**src/rtl/ebpc_enc_scheduler.sv**
```systemverilog
// Round-robin scheduler sharing one ebpc_encoder between N_REQ input streams.
// A grant is held from the first word of a stream until the encoder reports
// blk_done, so encoder output blocks never mix two streams.
module ebpc_enc_scheduler #(
    parameter int unsigned N_REQ  = 4,
    parameter int unsigned DATA_W = 8,
    parameter int unsigned CNT_W  = 16
) (
    input  logic                       clk_i,
    input  logic                       rst_ni,
    input  logic [N_REQ*DATA_W-1:0]    req_data_i,
    input  logic [N_REQ-1:0]           req_last_i,
    input  logic [N_REQ-1:0]           req_vld_i,
    output logic [N_REQ-1:0]           req_rdy_o,
    output logic [DATA_W-1:0]          enc_data_o,
    output logic                       enc_last_o,
    output logic                       enc_vld_o,
    input  logic                       enc_rdy_i,
    input  logic                       enc_idle_i,
    input  logic                       enc_blk_done_i,
    output logic [N_REQ-1:0]           grant_o,
    output logic                       done_vld_o,
    output logic [$clog2(N_REQ)-1:0]   done_idx_o,
    output logic [CNT_W-1:0]           done_cnt_o,
    output logic                       err_o
);

    localparam int unsigned IDX_W = $clog2(N_REQ);
    localparam logic [IDX_W:0] NReq = (IDX_W+1)'(N_REQ);

    typedef enum logic [1:0] {StIdle, StStream, StDrain} state_e;

    state_e             state_q, state_d;
    logic [IDX_W-1:0]   rr_q, rr_d;
    logic [IDX_W-1:0]   gidx_q, gidx_d;
    logic [N_REQ-1:0]   grant_q, grant_d;
    logic [CNT_W-1:0]   cnt_q, cnt_d;
    logic               done_vld_q, done_vld_d;
    logic [IDX_W-1:0]   done_idx_q, done_idx_d;
    logic [CNT_W-1:0]   done_cnt_q, done_cnt_d;
    logic               err_q, err_d;

    logic               pick_vld;
    logic [IDX_W-1:0]   pick_idx;
    logic [IDX_W:0]     cand;
    logic               hs;

    // First valid requester at or after the rr pointer, wrapping past N_REQ-1
    always_comb begin
        pick_vld = 1'b0;
        pick_idx = '0;
        cand     = '0;
        for (int unsigned i = 0; i < N_REQ; i++) begin
            cand = {1'b0, rr_q} + (IDX_W+1)'(i);
            if (cand >= NReq) begin
                cand = cand - NReq;
            end
            if (!pick_vld && req_vld_i[cand[IDX_W-1:0]]) begin
                pick_vld = 1'b1;
                pick_idx = cand[IDX_W-1:0];
            end
        end
    end

    // Zero-latency pass-through of the granted requester while streaming
    always_comb begin
        enc_data_o = '0;
        enc_last_o = 1'b0;
        enc_vld_o  = 1'b0;
        req_rdy_o  = '0;
        if (state_q == StStream) begin
            enc_data_o        = req_data_i[gidx_q*DATA_W +: DATA_W];
            enc_last_o        = req_last_i[gidx_q];
            enc_vld_o         = req_vld_i[gidx_q];
            req_rdy_o[gidx_q] = enc_rdy_i;
        end
    end

    assign hs = enc_vld_o && enc_rdy_i;

    // Next-state: arbitration, word counting, drain completion and error flag
    always_comb begin
        state_d    = state_q;
        rr_d       = rr_q;
        gidx_d     = gidx_q;
        grant_d    = grant_q;
        cnt_d      = cnt_q;
        done_vld_d = 1'b0;
        done_idx_d = done_idx_q;
        done_cnt_d = done_cnt_q;
        // blk_done is only legal while draining; anything else is sticky error
        err_d      = err_q | (enc_blk_done_i && (state_q != StDrain));
        unique case (state_q)
            StIdle: begin
                if (pick_vld && enc_idle_i) begin
                    gidx_d  = pick_idx;
                    grant_d = {{(N_REQ-1){1'b0}}, 1'b1} << pick_idx;
                    cnt_d   = '0;
                    state_d = StStream;
                end
            end
            StStream: begin
                if (hs) begin
                    if (cnt_q != '1) begin
                        cnt_d = cnt_q + 1'b1;
                    end
                    if (enc_last_o) begin
                        state_d = StDrain;
                    end
                end
            end
            StDrain: begin
                if (enc_blk_done_i) begin
                    done_vld_d = 1'b1;
                    done_idx_d = gidx_q;
                    done_cnt_d = cnt_q;
                    rr_d       = (gidx_q == IDX_W'(N_REQ - 1)) ? '0 : gidx_q + 1'b1;
                    grant_d    = '0;
                    state_d    = StIdle;
                end
            end
            default: state_d = StIdle;
        endcase
    end

    // State and output registers
    always_ff @(posedge clk_i or negedge rst_ni) begin
        if (!rst_ni) begin
            state_q    <= StIdle;
            rr_q       <= '0;
            gidx_q     <= '0;
            grant_q    <= '0;
            cnt_q      <= '0;
            done_vld_q <= 1'b0;
            done_idx_q <= '0;
            done_cnt_q <= '0;
            err_q      <= 1'b0;
        end else begin
            state_q    <= state_d;
            rr_q       <= rr_d;
            gidx_q     <= gidx_d;
            grant_q    <= grant_d;
            cnt_q      <= cnt_d;
            done_vld_q <= done_vld_d;
            done_idx_q <= done_idx_d;
            done_cnt_q <= done_cnt_d;
            err_q      <= err_d;
        end
    end

    assign grant_o    = grant_q;
    assign done_vld_o = done_vld_q;
    assign done_idx_o = done_idx_q;
    assign done_cnt_o = done_cnt_q;
    assign err_o      = err_q;

endmodule

```
**config.mk**
```make
export PLATFORM = asap7
export DESIGN_NAME = ebpc_enc_scheduler
export DESIGN_NICKNAME = d
export VERILOG_FILES = /design/src/rtl/ebpc_enc_scheduler.sv
export SDC_FILE = /design/constraint.sdc
export NUM_CORES = 1
export LEC_CHECK = 0
export ABC_AREA = 1
export BUFFER_PORTS_ARGS = -buffer_cell BUFx2_ASAP7_75t_R
export CAP_MARGIN = 20
export CORE_MARGIN = 3
export CORE_UTILIZATION = 45
export CORNER = BC
export DETAILED_ROUTE_END_ITERATION = 16
export PLACE_DENSITY = 0.73
export SLEW_MARGIN = 10
export SYNTH_ARGS = -nofsm -noshare
export SYNTH_HDL_FRONTEND = slang
export SYNTH_SLANG_ARGS = --single-unit
```
**constraint.sdc**
```tcl
# times in ps, capacitances in fF
create_clock -name clk_i -period 267 [get_ports clk_i]
set_input_delay 13.35 -clock clk_i [delete_from_list [all_inputs] [get_ports clk_i]]
set_output_delay 13.35 -clock clk_i [all_outputs]
set_load 0.5 [all_outputs]
```
[Yosys cells after proc, flatten, opt, wreduce, memory -nomap -nowiden]
Cells that the tools add are included.
Storage, ports and cells
  output and inout bits: 38
  logic and storage cells: 105
  register bits: 46
  input port bits: 45
Cells by class
  order comparisons: 10
  eq/ne operators: 10
  shift operators: 2
  bitwise gates (word level): 2
  reductions and logical operators: 18
  add/subtract/negate cells: 9
  multiplexer cells: 45
Operators by type and width (count)
  $mux 16: 3
  $pmux 16 s2: 1
  $shiftx 32x6->8: 1
  $mux 2: 13
  $add 16x1->16 const B: 1
  $ne 16x16->1 const B: 1
  $lt 2x3->1 const B: 5
  $mux 1: 15
  $bmux 1 s2: 6
  $mux 4: 3
  $ne 2x2->1 const B: 5
  $ge 3x3->1 const B: 3
  $mux 8: 1
  $pmux 4 s2: 1
  $reduce_and 4->1: 2
  $sub 2x1->2 const B: 4
  $logic_and 1x1->1: 7
  $add 2x2->3 const B: 2
  $pmux 2 s3: 1
  $and 4x4->4: 1
  $eq 2x2->1 const B: 2
  $reduce_and 2->1: 2
  $reduce_bool 2->1: 2
  $shl 1x2->4 const A: 1
  other kinds (11): 13

[Longest topological paths before layout]
Gate-level depths: netlist of the first run.
  depth in word-level cells: 17
  mapped depth: 12
  depth with buffers taken out: 11

[Worst setup path before layout of the first run]
OpenSTA, ideal clock, no wires.
  path kind: flip-flop to flip-flop
  from: register cnt_q[8]
  to: register cnt_q[2]
  cell stages (with the launch flop): 10
  path slack: 48.3 ps
  path buffers: 1
  data arrival time: 203.8 ps
  cells stage by stage: DFFASRHQNx1 -> NOR2x1 -> NAND2x1 -> NOR3x2 -> NAND2x1 -> OAI21x1 -> NOR2x2 -> BUFx12f -> NAND2x2 -> NAND2x2
Between the ends
  cells in the longest elaborated chain, start to end: 3
RTL lines
  from (decl): RTL line 37  | logic [CNT_W-1:0] cnt_q, cnt_d;
  from (signal assigned): RTL line 143  | cnt_q <= cnt_d;
  $ne 16x16->1: RTL line 104  | if (cnt_q != '1) begin
  $ne 2x1->1 (no source line)
  $reduce_and 4->1 (no source line)
Every way passes these cells.
A chain may end at the register's enable or synchronous reset.

[Worst setup path after layout of the first run]
  from: register cnt_q[8]
  to: register cnt_q[0]
The elaborated chain is that of the path after synthesis.

==> results.py, run 1 <==
metrics = {
    "timing": {
        "finClkSkew_ps": 4.05,
        "relSlewSlack_pct": 52.6,
        "tightestPinTransition_ps": 152,
        "final_max_slew_viol_count": 0,
        "worst_hold_slack_ps": 5.00,
        "finalWorstSetupSlack_ps": 21.3,
        "rsz0062_at_grt": "no",
        "setup_viol": 0,
        "tns_ps": 0,
        "period_share_pct": 92.0,
        "layout_min_cycle_time_ps": 246,
        "finalHoldViolations": 0,
        "max_freq_ghz": 4.07,
    },
    "routing": {
        "vias_per_cell": 6.09,
        "drc": 0,
        "routedLengthm2_um": 378,
        "final_antenna_net_count": 0,
        "dr_wl_m3_um": 516,
        "drt-initial-drc-count": 59,
        "via_count": 3694,
        "drtPass1Iterations": 4,
        "wl_per_cell_um": 1.87,
        "totalWireLength_mm": 1.14,
        "m4_length_um": 100,
    },
    "layout": {
        "drive_gt1_share_pct": 31.3,
        "antenna_cells": 0,
        "layout.cells.non_filler": 607,
        "mostFrequentLayoutCells": "BUFx2 (86), INVx1 (64), NAND2x1 (60)",
        "area.sequential_um2": 17.4,
        "final_nets": 575,
        "mostFrequentLayoutCell": "BUFx2",
        "area.growth.synth_to_final_pct": 21.0,
        "multi_input_area_um2": 29.2,
        "n_fill_cell": 615,
        "final_area_um2": 62.0,
    },
    "setup_path": {
        "endpoint_kind": "flip-flop",
        "reg2reg_to": "cnt_q[0]$_DFFE_PN0P_",
        "worst_r2r_startpoint": "cnt_q[8]$_DFFE_PN0P_",
        "start_kind": "flip-flop",
        "critPathKind": "flip-flop to flip-flop",
        "reg2regPathDepth": 9,
        "rrSetupSlack_ps": 21,
        "critical_path_required_ps": 296,
        "worstPathArrival_ps": 274,
        "critPathMaxFanout": 12,
    },
    "power_and_ir_drop": {
        "peakVddDrop_mv": 6.48,
        "switchingPower_mw": 0.721,
        "switching_share_pct": 48.0,
        "p_per_area_mw_per_mm2": 24200,
        "p_comb_share_pct": 64.1,
        "sequentialPowerShare_pct": 24.4,
        "p_leak_nw": 31.5,
        "clockPowerShare_pct": 11.5,
        "p_int_mw": 0.780,
    },
    "placement": {
        "gp_congestion": 0.553,
        "placed_area_um2": 60.8,
        "io_buffers": 82,
        "dpl.hpwl_um": 944,
        "place_inst": 596,
        "pre_cts_ws_ps": 31.6,
    },
    "clock_tree": {
        "cts_buffers": 5,
        "path_clk_slew_ps": 21,
        "clk_latency_ps": 44,
        "numClockSinks": 46,
        "clk_path_buf_depth": 2,
        "h-tree-depth": 2,
        "cts_tree": "done",
        "cts_root_buffer": "BUFx4",
        "cts_resized": 0,
    },
    "floorplan": {
        "start_util_pct": 46.9,
        "dieWidth_um": 16.7,
        "rows": 38,
        "ioPinCount": 83,
        "die_h_um": 16.7,
        "die_area_um2": 278,
        "core-area_um2": 109,
    },
    "yosys": {
        "yosys_warnings": 1,
        "ys_seq_area_share_pct": 34.0,
        "syn_area_per_cell_um2": 0.129,
        "synth-seq-cells": 46,
        "synthesis.instances": 397,
        "synth.distinct_cells": 27,
        "syn_area_um2": 51.2,
    },
    "grt": {
        "grt_overflow": 0,
        "grt_pass1_vias": 3624,
        "grt_use_total_pct": 4.91,
        "grt_max_degree": 47,
        "grt_pass1_wl_mm": 1.80,
    },
    "worst_hold_path": {
        "min_path_cells": 4,
        "min_path_type": "input port to flip-flop",
        "hold_end": "state_q[1]$_DFFE_PN0P_",
        "min_from": "enc_blk_done_i",
    },
    "flow_run": {
        "maxCapViolations": 0,
    },
    "run_status": {
        "outcome": "complete, no violations",
    },
}
## sequential cells by signal, summed over array words and instances, names as in the netlist
register,cells
done_vld_o,1
done_cnt_o,16
state_q,2
cnt_q,16
gidx_q,2
rr_q,2
err_o,1
done_idx_o,2
grant_o,4
## cell families after synthesis
family / Yosys count / synth area share, %
XOR/XNOR: 6 / 1.88
flip-flops: 46 / 34.0
other: 1 / 0.0854
buffers and inverters: 80 / 8.91
AO/OA/AOI/OAI: 97 / 21.3
AND/OR/NAND/NOR: 167 / 33.8
## cells in the mapped netlist (all sizes together)
cell type  number  area [um^2]
NOR3            1        0.292
AND2            4        0.350
XNOR2           1        0.160
OAI21          25         2.92
AO21           23         2.01
AND4            2        0.204
AND3           12         1.05
AOI21          12         1.40
BUF            13         1.59
OA21           15         1.53
NAND2          88         9.33
INV            67         2.97
AOI22           1        0.146
NAND3           6         1.09
XOR2            5        0.802
AO31            1        0.233
AO22           18         2.36
TIEHI           1       0.0437
DFFASRHQN      46         17.4
NOR2           54         5.02
OAI22           2        0.292
## layer usage
layer | global-route usage [%] | part of all wire, % | vias to the layer above
M7 | 0 | 0 | -
M6 | 0 | 0 | 0
M5 | 3.56 | 12 | 0
M4 | 2.16 | 8.8 | 79
M3 | 9.13 | 45 | 173
M2 | 9.37 | 33 | 1972
M1 | - | - | 1470
## repair_timing
action	CTS	global route
setup buffers	0	0
endpoints found under the hold margin	3	0
hold buffers	3	0
## area by class of cell
| cell class | instances | area share, % |
|---|---|---|
| clock buffer | 8 | 1.60 |
| inverter | 67 | 4.80 |
| multi-input combinational | 270 | 47.1 |
| sequential | 46 | 28.1 |
| tap | 76 | 3.58 |
| tie | 46 | 3.25 |
| timing repair buffer | 94 | 11.6 |
## power by group through the flow
stage	combinational, mW	clock (mW)	sequential, mW
final	0.962	0.173	0.367
after detailed placement	0.971	0	0.374
after global placement	0.964	0	0.373
after global routing	1.02	0.181	0.373
after CTS	0.976	0.176	0.368
after floorplan	0.811	0	0.365
## worst max-delay path: stages, from the launching register on
cell and delay, ps:
DFFASRHQNx1 59, NOR2x1 22, NAND2x1 23, NOR3x2 19, NAND2x1 19, OAI21x1 25
NOR2x2 12, BUFx6f 23, NAND2x1 11, NAND2x1 9
## worst max-delay path by stage
stage	startpoint	to	slack [ps]
4_1_cts	gidx_q[1]$_DFFE_PN0P_	enc_last_o	27
3_3_place_gp	cnt_q[0]$_DFFE_PN0P_	cnt_q[2]$_DFFE_PN0P_	34
3_5_place_dp	cnt_q[0]$_DFFE_PN0P_	cnt_q[0]$_DFFE_PN0P_	32
5_1_grt	cnt_q[8]$_DFFE_PN0P_	cnt_q[0]$_DFFE_PN0P_	13
6_report	cnt_q[8]$_DFFE_PN0P_	cnt_q[0]$_DFFE_PN0P_	21
2_1_floorplan	cnt_q[8]$_DFFE_PN0P_	cnt_q[2]$_DFFE_PN0P_	48
## through the flow
stage	power [mW]	util (%)
after global placement	1.34	55.7
after CTS	1.52	56.8
final	1.50	56.8
after floorplan	1.18	-
after global routing	1.57	56.8
after detailed placement	1.35	55.7
(Power assumes the default switching activity.)
==> run 2, diff against run 1 <==
--- a/config.mk
+++ b/config.mk
@@ -9,10 +9,10 @@
 export BUFFER_PORTS_ARGS = -buffer_cell BUFx2_ASAP7_75t_R
 export CAP_MARGIN = 20
 export CORE_MARGIN = 3
-export CORE_UTILIZATION = 45
+export CORE_UTILIZATION = 56
 export CORNER = BC
 export DETAILED_ROUTE_END_ITERATION = 16
-export PLACE_DENSITY = 0.73
+export PLACE_DENSITY = 0.86
 export SLEW_MARGIN = 10
 export SYNTH_ARGS = -nofsm -noshare
 export SYNTH_HDL_FRONTEND = slang
==> results.py, run 2 (same netlist as run 1, synthesis figures left out) <==
metrics = {
    "run_status": {
        "outcome": "complete, no violations",
    },
    "placement": {
        "io_buffers": 82,
        "pre_cts_ws_ps": 29.0,
        "dpl.hpwl_um": 957,
        "gp_congestion": 0.567,
        "placed_area_um2": 60.8,
        "place_inst": 590,
    },
    "timing": {
        "layout_min_cycle_time_ps": 244,
        "finalHoldViolations": 0,
        "period_share_pct": 91.5,
        "finClkSkew_ps": 4.10,
        "worst_hold_slack_ps": 4.18,
        "tns_ps": 0,
        "finalWorstSetupSlack_ps": 22.8,
        "final_max_slew_viol_count": 0,
        "relSlewSlack_pct": 51.3,
        "max_freq_ghz": 4.09,
        "tightestPinTransition_ps": 156,
        "setup_viol": 0,
        "rsz0062_at_grt": "no",
    },
    "setup_path": {
        "critical_path_required_ps": 294,
        "start_kind": "flip-flop",
        "critPathKind": "flip-flop to flip-flop",
        "worstPathArrival_ps": 272,
        "worst_r2r_startpoint": "cnt_q[0]$_DFFE_PN0P_",
        "rrSetupSlack_ps": 23,
        "reg2reg_to": "cnt_q[4]$_DFFE_PN0P_",
        "critPathMaxFanout": 6,
        "setup.worst_path.start": "cnt_q[0]$_DFFE_PN0P_",
        "endpoint_kind": "flip-flop",
        "reg2regPathDepth": 9,
    },
    "layout": {
        "layout.cells.non_filler": 599,
        "post-route-util_pct": 70.5,
        "area.growth.synth_to_final_pct": 20.1,
        "drive_gt1_share_pct": 31.3,
        "n_fill_cell": 437,
        "final_area_um2": 61.5,
        "antenna_cells": 0,
        "mostFrequentLayoutCells": "BUFx2 (90), INVx1 (64), NAND2x1 (60)",
        "final_nets": 577,
        "mostFrequentLayoutCell": "BUFx2",
    },
    "routing": {
        "drc": 0,
        "drtPass1Iterations": 4,
        "final_antenna_net_count": 0,
        "totalWireLength_mm": 1.15,
        "vias_per_cell": 6.28,
        "via_count": 3764,
        "drt-initial-drc-count": 92,
        "wl_per_cell_um": 1.92,
    },
    "power_and_ir_drop": {
        "p_total_mw": 1.46,
        "peakVddDrop_mv": 6.78,
        "p_leak_nw": 31.4,
        "p_per_area_mw_per_mm2": 23800,
    },
    "flow_run": {
        "maxCapViolations": 0,
    },
    "clock_tree": {
        "cts_tree": "done",
        "cts_root_buffer": "BUFx2",
        "cts_buffers": 5,
        "clk_path_buf_depth": 2,
        "numClockSinks": 46,
        "clk_latency_ps": 41,
        "h-tree-depth": 2,
        "path_clk_slew_ps": 28,
    },
    "floorplan": {
        "start_util_pct": 58.7,
        "rows": 34,
        "core-area_um2": 87.2,
        "ioPinCount": 83,
        "die_h_um": 15.6,
        "die_area_um2": 242,
        "dieWidth_um": 15.6,
    },
    "grt": {
        "grt_overflow": 0,
        "grt_max_degree": 47,
        "grt_pass1_vias": 3678,
        "grt_pass1_wl_mm": 1.82,
        "grt_use_total_pct": 5.70,
    },
    "worst_hold_path": {
        "min_path_cells": 4,
        "hold_end": "state_q[1]$_DFFE_PN0P_",
        "min_from": "enc_blk_done_i",
        "min_path_type": "input port to flip-flop",
    },
}
==> run 2: cell types whose count changed in the layout (fill, tap and decap cells not counted) <==
cell	previous run	this run
BUFx4	5	0
BUFx2	86	90
BUFx12	1	0
BUFx3	6	7
BUFx6f	3	4
==> run 2: report_power, final <==
part	internal (mW)	leakage [nW]	switching, mW
Combinational	0.390	26.1	0.584
Clock	0.0424	0.370	0.0779
Sequential	0.307	4.88	0.0609
==> run 2: worst max-delay path: stages (launching register included) <==
cell and delay, ps:
DFFASRHQNx1 58, NOR2x2 23, NAND3x2 23, NOR3x2 17
NAND2x1 19, OAI21x1 24, NOR2x2 26, BUFx6f 22
NAND2x2 8, NAND2x2 7
==> run 2: how the worst max path moves through the flow <==
stage | to | slack (ps)
final | cnt_q[4]$_DFFE_PN0P_ | 23
after global routing | cnt_q[15]$_DFFE_PN0P_ | 14
after CTS | cnt_q[4]$_DFFE_PN0P_ | 25
after detailed placement | cnt_q[4]$_DFFE_PN0P_ | 29
after global placement | cnt_q[12]$_DFFE_PN0P_ | 32
after floorplan | cnt_q[2]$_DFFE_PN0P_ | 48
==> run 2: timing repair <==
item | in CTS | in global routing
resized for setup | 0 | 0
setup endpoints to repair | 0 | 0
setup buffers | 0 | 0
hold buffers | 2 | 1
endpoints found under the hold margin | 3 | 13
==> run 2: cell type report <==
type                    instances  area, um^2  share of cell area, %
clock buffers                   6       0.539                  0.877
inverters                      67        2.97                   4.83
multi-input cells             270        29.2                   47.4
flip-flops and latches         46        17.4                   28.3
well taps                      68        1.98                   3.22
tie cells                      46        2.01                   3.27
repair buffers                 96        7.39                   12.0
==> run 2: metal layers <==
metal | GRT usage, % | vias to the layer above | wire length [um]
M1 | - | 1471 | -
M2 | 10.5 | 1990 | 347
M3 | 11.0 | 228 | 548
M4 | 2.58 | 75 | 118
M5 | 4.05 | 0 | 135
M6 | 0 | 0 | 0
M7 | 0 | - | 0
==> run 3, diff against run 2 <==
--- a/config.mk
+++ b/config.mk
@@ -8,11 +8,12 @@
 export ABC_AREA = 1
 export BUFFER_PORTS_ARGS = -buffer_cell BUFx2_ASAP7_75t_R
 export CAP_MARGIN = 20
-export CORE_MARGIN = 3
-export CORE_UTILIZATION = 56
+export CORE_MARGIN = 1
+export CORE_UTILIZATION = 57
 export CORNER = BC
+export CTS_BUF_LIST = BUFx8_ASAP7_75t_R
 export DETAILED_ROUTE_END_ITERATION = 16
-export PLACE_DENSITY = 0.86
+export PLACE_DENSITY = 0.87
 export SLEW_MARGIN = 10
 export SYNTH_ARGS = -nofsm -noshare
 export SYNTH_HDL_FRONTEND = slang
==> results.py, run 3 (same netlist as run 1, synthesis figures left out) <==
metrics = {
    "run_status": {
        "outcome": "complete, no violations",
    },
    "floorplan": {
        "dieWidth_um": 11.5,
        "die_h_um": 11.5,
        "start_util_pct": 59.1,
        "core-area_um2": 86.8,
        "ioPinCount": 83,
        "die_area_um2": 132,
        "rows": 34,
    },
    "routing": {
        "dr_wl_m3_um": 477,
        "final_antenna_net_count": 0,
        "via_count": 3702,
        "vias_per_cell": 6.21,
        "routedLengthm2_um": 328,
        "drtPass1Iterations": 3,
        "m4_length_um": 81,
        "wl_per_cell_um": 1.61,
        "drt-initial-drc-count": 104,
        "drc": 0,
        "totalWireLength_um": 957,
    },
    "clock_tree": {
        "cts_resized": 0,
        "numClockSinks": 46,
        "clk_path_buf_depth": 2,
        "hold_buffers": 2,
        "clk_latency_ps": 37,
        "postCtsSetupBuffers": 0,
        "h-tree-depth": 2,
        "cts_buffers": 5,
        "cts_tree": "done",
        "path_clk_slew_ps": 13,
        "cts_root_buffer": "BUFx8",
    },
    "grt": {
        "grt_pass1_vias": 3681,
        "grt_pass1_wl_mm": 1.61,
        "grt_overflow": 0,
        "grt_max_degree": 47,
        "grt_use_total_pct": 9.02,
    },
    "timing": {
        "max_freq_ghz": 3.96,
        "final_max_slew_viol_count": 0,
        "finalHoldViolations": 0,
        "setup_viol": 0,
        "layout_min_cycle_time_ps": 253,
        "relSlewSlack_pct": 52.4,
        "rsz0062_at_grt": "no",
        "finalWorstSetupSlack_ps": 14.2,
        "finClkSkew_ps": 2.67,
        "worst_hold_slack_ps": 5.24,
        "tns_ps": 0,
        "period_share_pct": 94.7,
        "tightestPinTransition_ps": 152,
    },
    "worst_hold_path": {
        "min_path_type": "input port to flip-flop",
        "min_from": "enc_blk_done_i",
        "min_path_cells": 3,
        "hold_end": "err_o$_DFF_PN0_",
    },
    "setup_path": {
        "reg2regPathDepth": 9,
        "worst_r2r_startpoint": "cnt_q[0]$_DFFE_PN0P_",
        "endpoint_kind": "flip-flop",
        "worstPathCellList": "NOR2x2 -> NAND2x1 -> NOR2x1 -> NAND3x1 -> NOR2x1 -> AOI21x1 -> NAND2x2 -> NAND2x1 -> NAND2x2",
        "rrSetupSlack_ps": 14,
        "reg2reg_to": "cnt_q[2]$_DFFE_PN0P_",
        "crit_path_top_delay_cell": "DFFASRHQNx1",
        "slowest_delay_ps": 58,
        "critPathKind": "flip-flop to flip-flop",
        "worstPathArrival_ps": 275,
        "critical_path_required_ps": 290,
        "start_kind": "flip-flop",
        "critPathMaxFanout": 15,
    },
    "layout": {
        "layout.cells.non_filler": 596,
        "final_area_um2": 61.6,
        "mostFrequentLayoutCells": "BUFx2 (84), INVx1 (65), NAND2x1 (60)",
        "antenna_cells": 0,
        "mostFrequentLayoutCell": "BUFx2",
        "n_fill_cell": 418,
        "drive_gt1_share_pct": 30.7,
        "area.sequential_um2": 17.4,
        "final_nets": 572,
        "area.growth.synth_to_final_pct": 20.2,
        "post-route-util_pct": 71.0,
        "multi_input_area_um2": 29.2,
    },
    "placement": {
        "placed_area_um2": 60.3,
        "io_buffers": 82,
        "gp_congestion": 0.532,
        "dpl.hpwl_um": 766,
        "place_inst": 586,
        "pre_cts_ws_ps": 20.3,
    },
    "power_and_ir_drop": {
        "p_total_mw": 1.50,
        "peakVddDrop_mv": 8.23,
        "p_per_area_mw_per_mm2": 24400,
        "p_leak_nw": 31.4,
    },
    "flow_run": {
        "maxCapViolations": 0,
    },
}
-- run 3: final cells by class --
class | instances | area share (%)
Clock inverter | 2 | 0.166
Multi-Input combinational cell | 270 | 47.4
Inverter | 67 | 4.83
Tap cell | 68 | 3.22
Tie cell | 46 | 3.27
Clock buffer | 6 | 1.70
Timing Repair Buffer | 91 | 11.1
Sequential cell | 46 | 28.3
-- run 3: layer usage --
layer / up-vias / track usage [%] / part of all wire [%]
M5: 0 / 4.07 / 7.2
M1: 1464 / - / -
M3: 217 / 18.3 / 50
M6: 0 / 0 / 0
M4: 74 / 2.34 / 8.5
M7: - / 0 / 0
M2: 1947 / 19.4 / 34
-- run 3: how the worst max path moves through the flow --
stage                         start                   end  slack, ps  depth (start not counted)
3_5_place_dp   cnt_q[0]$_DFFE_PN0P_  cnt_q[2]$_DFFE_PN0P_         20                          9
4_1_cts        cnt_q[0]$_DFFE_PN0P_  cnt_q[2]$_DFFE_PN0P_         17                          9
5_1_grt        cnt_q[0]$_DFFE_PN0P_  cnt_q[2]$_DFFE_PN0P_          5                          9
3_3_place_gp   cnt_q[0]$_DFFE_PN0P_  cnt_q[2]$_DFFE_PN0P_         24                          9
2_1_floorplan  cnt_q[8]$_DFFE_PN0P_  cnt_q[2]$_DFFE_PN0P_         48                          9
6_report       cnt_q[0]$_DFFE_PN0P_  cnt_q[2]$_DFFE_PN0P_         14                          9
-- run 3: critical path: cells and delay by family (launching register included) --
family / cells / cell delay (ps)
compound gates: 1 / 13
flops: 1 / 58
simple gates: 8 / 161
-- run 3: power breakdown --
group | total [mW] | internal [mW] | switching, mW
Combinational | 0.941 | 0.365 | 0.576
Clock | 0.190 | 0.104 | 0.0860
Sequential | 0.370 | 0.309 | 0.0607
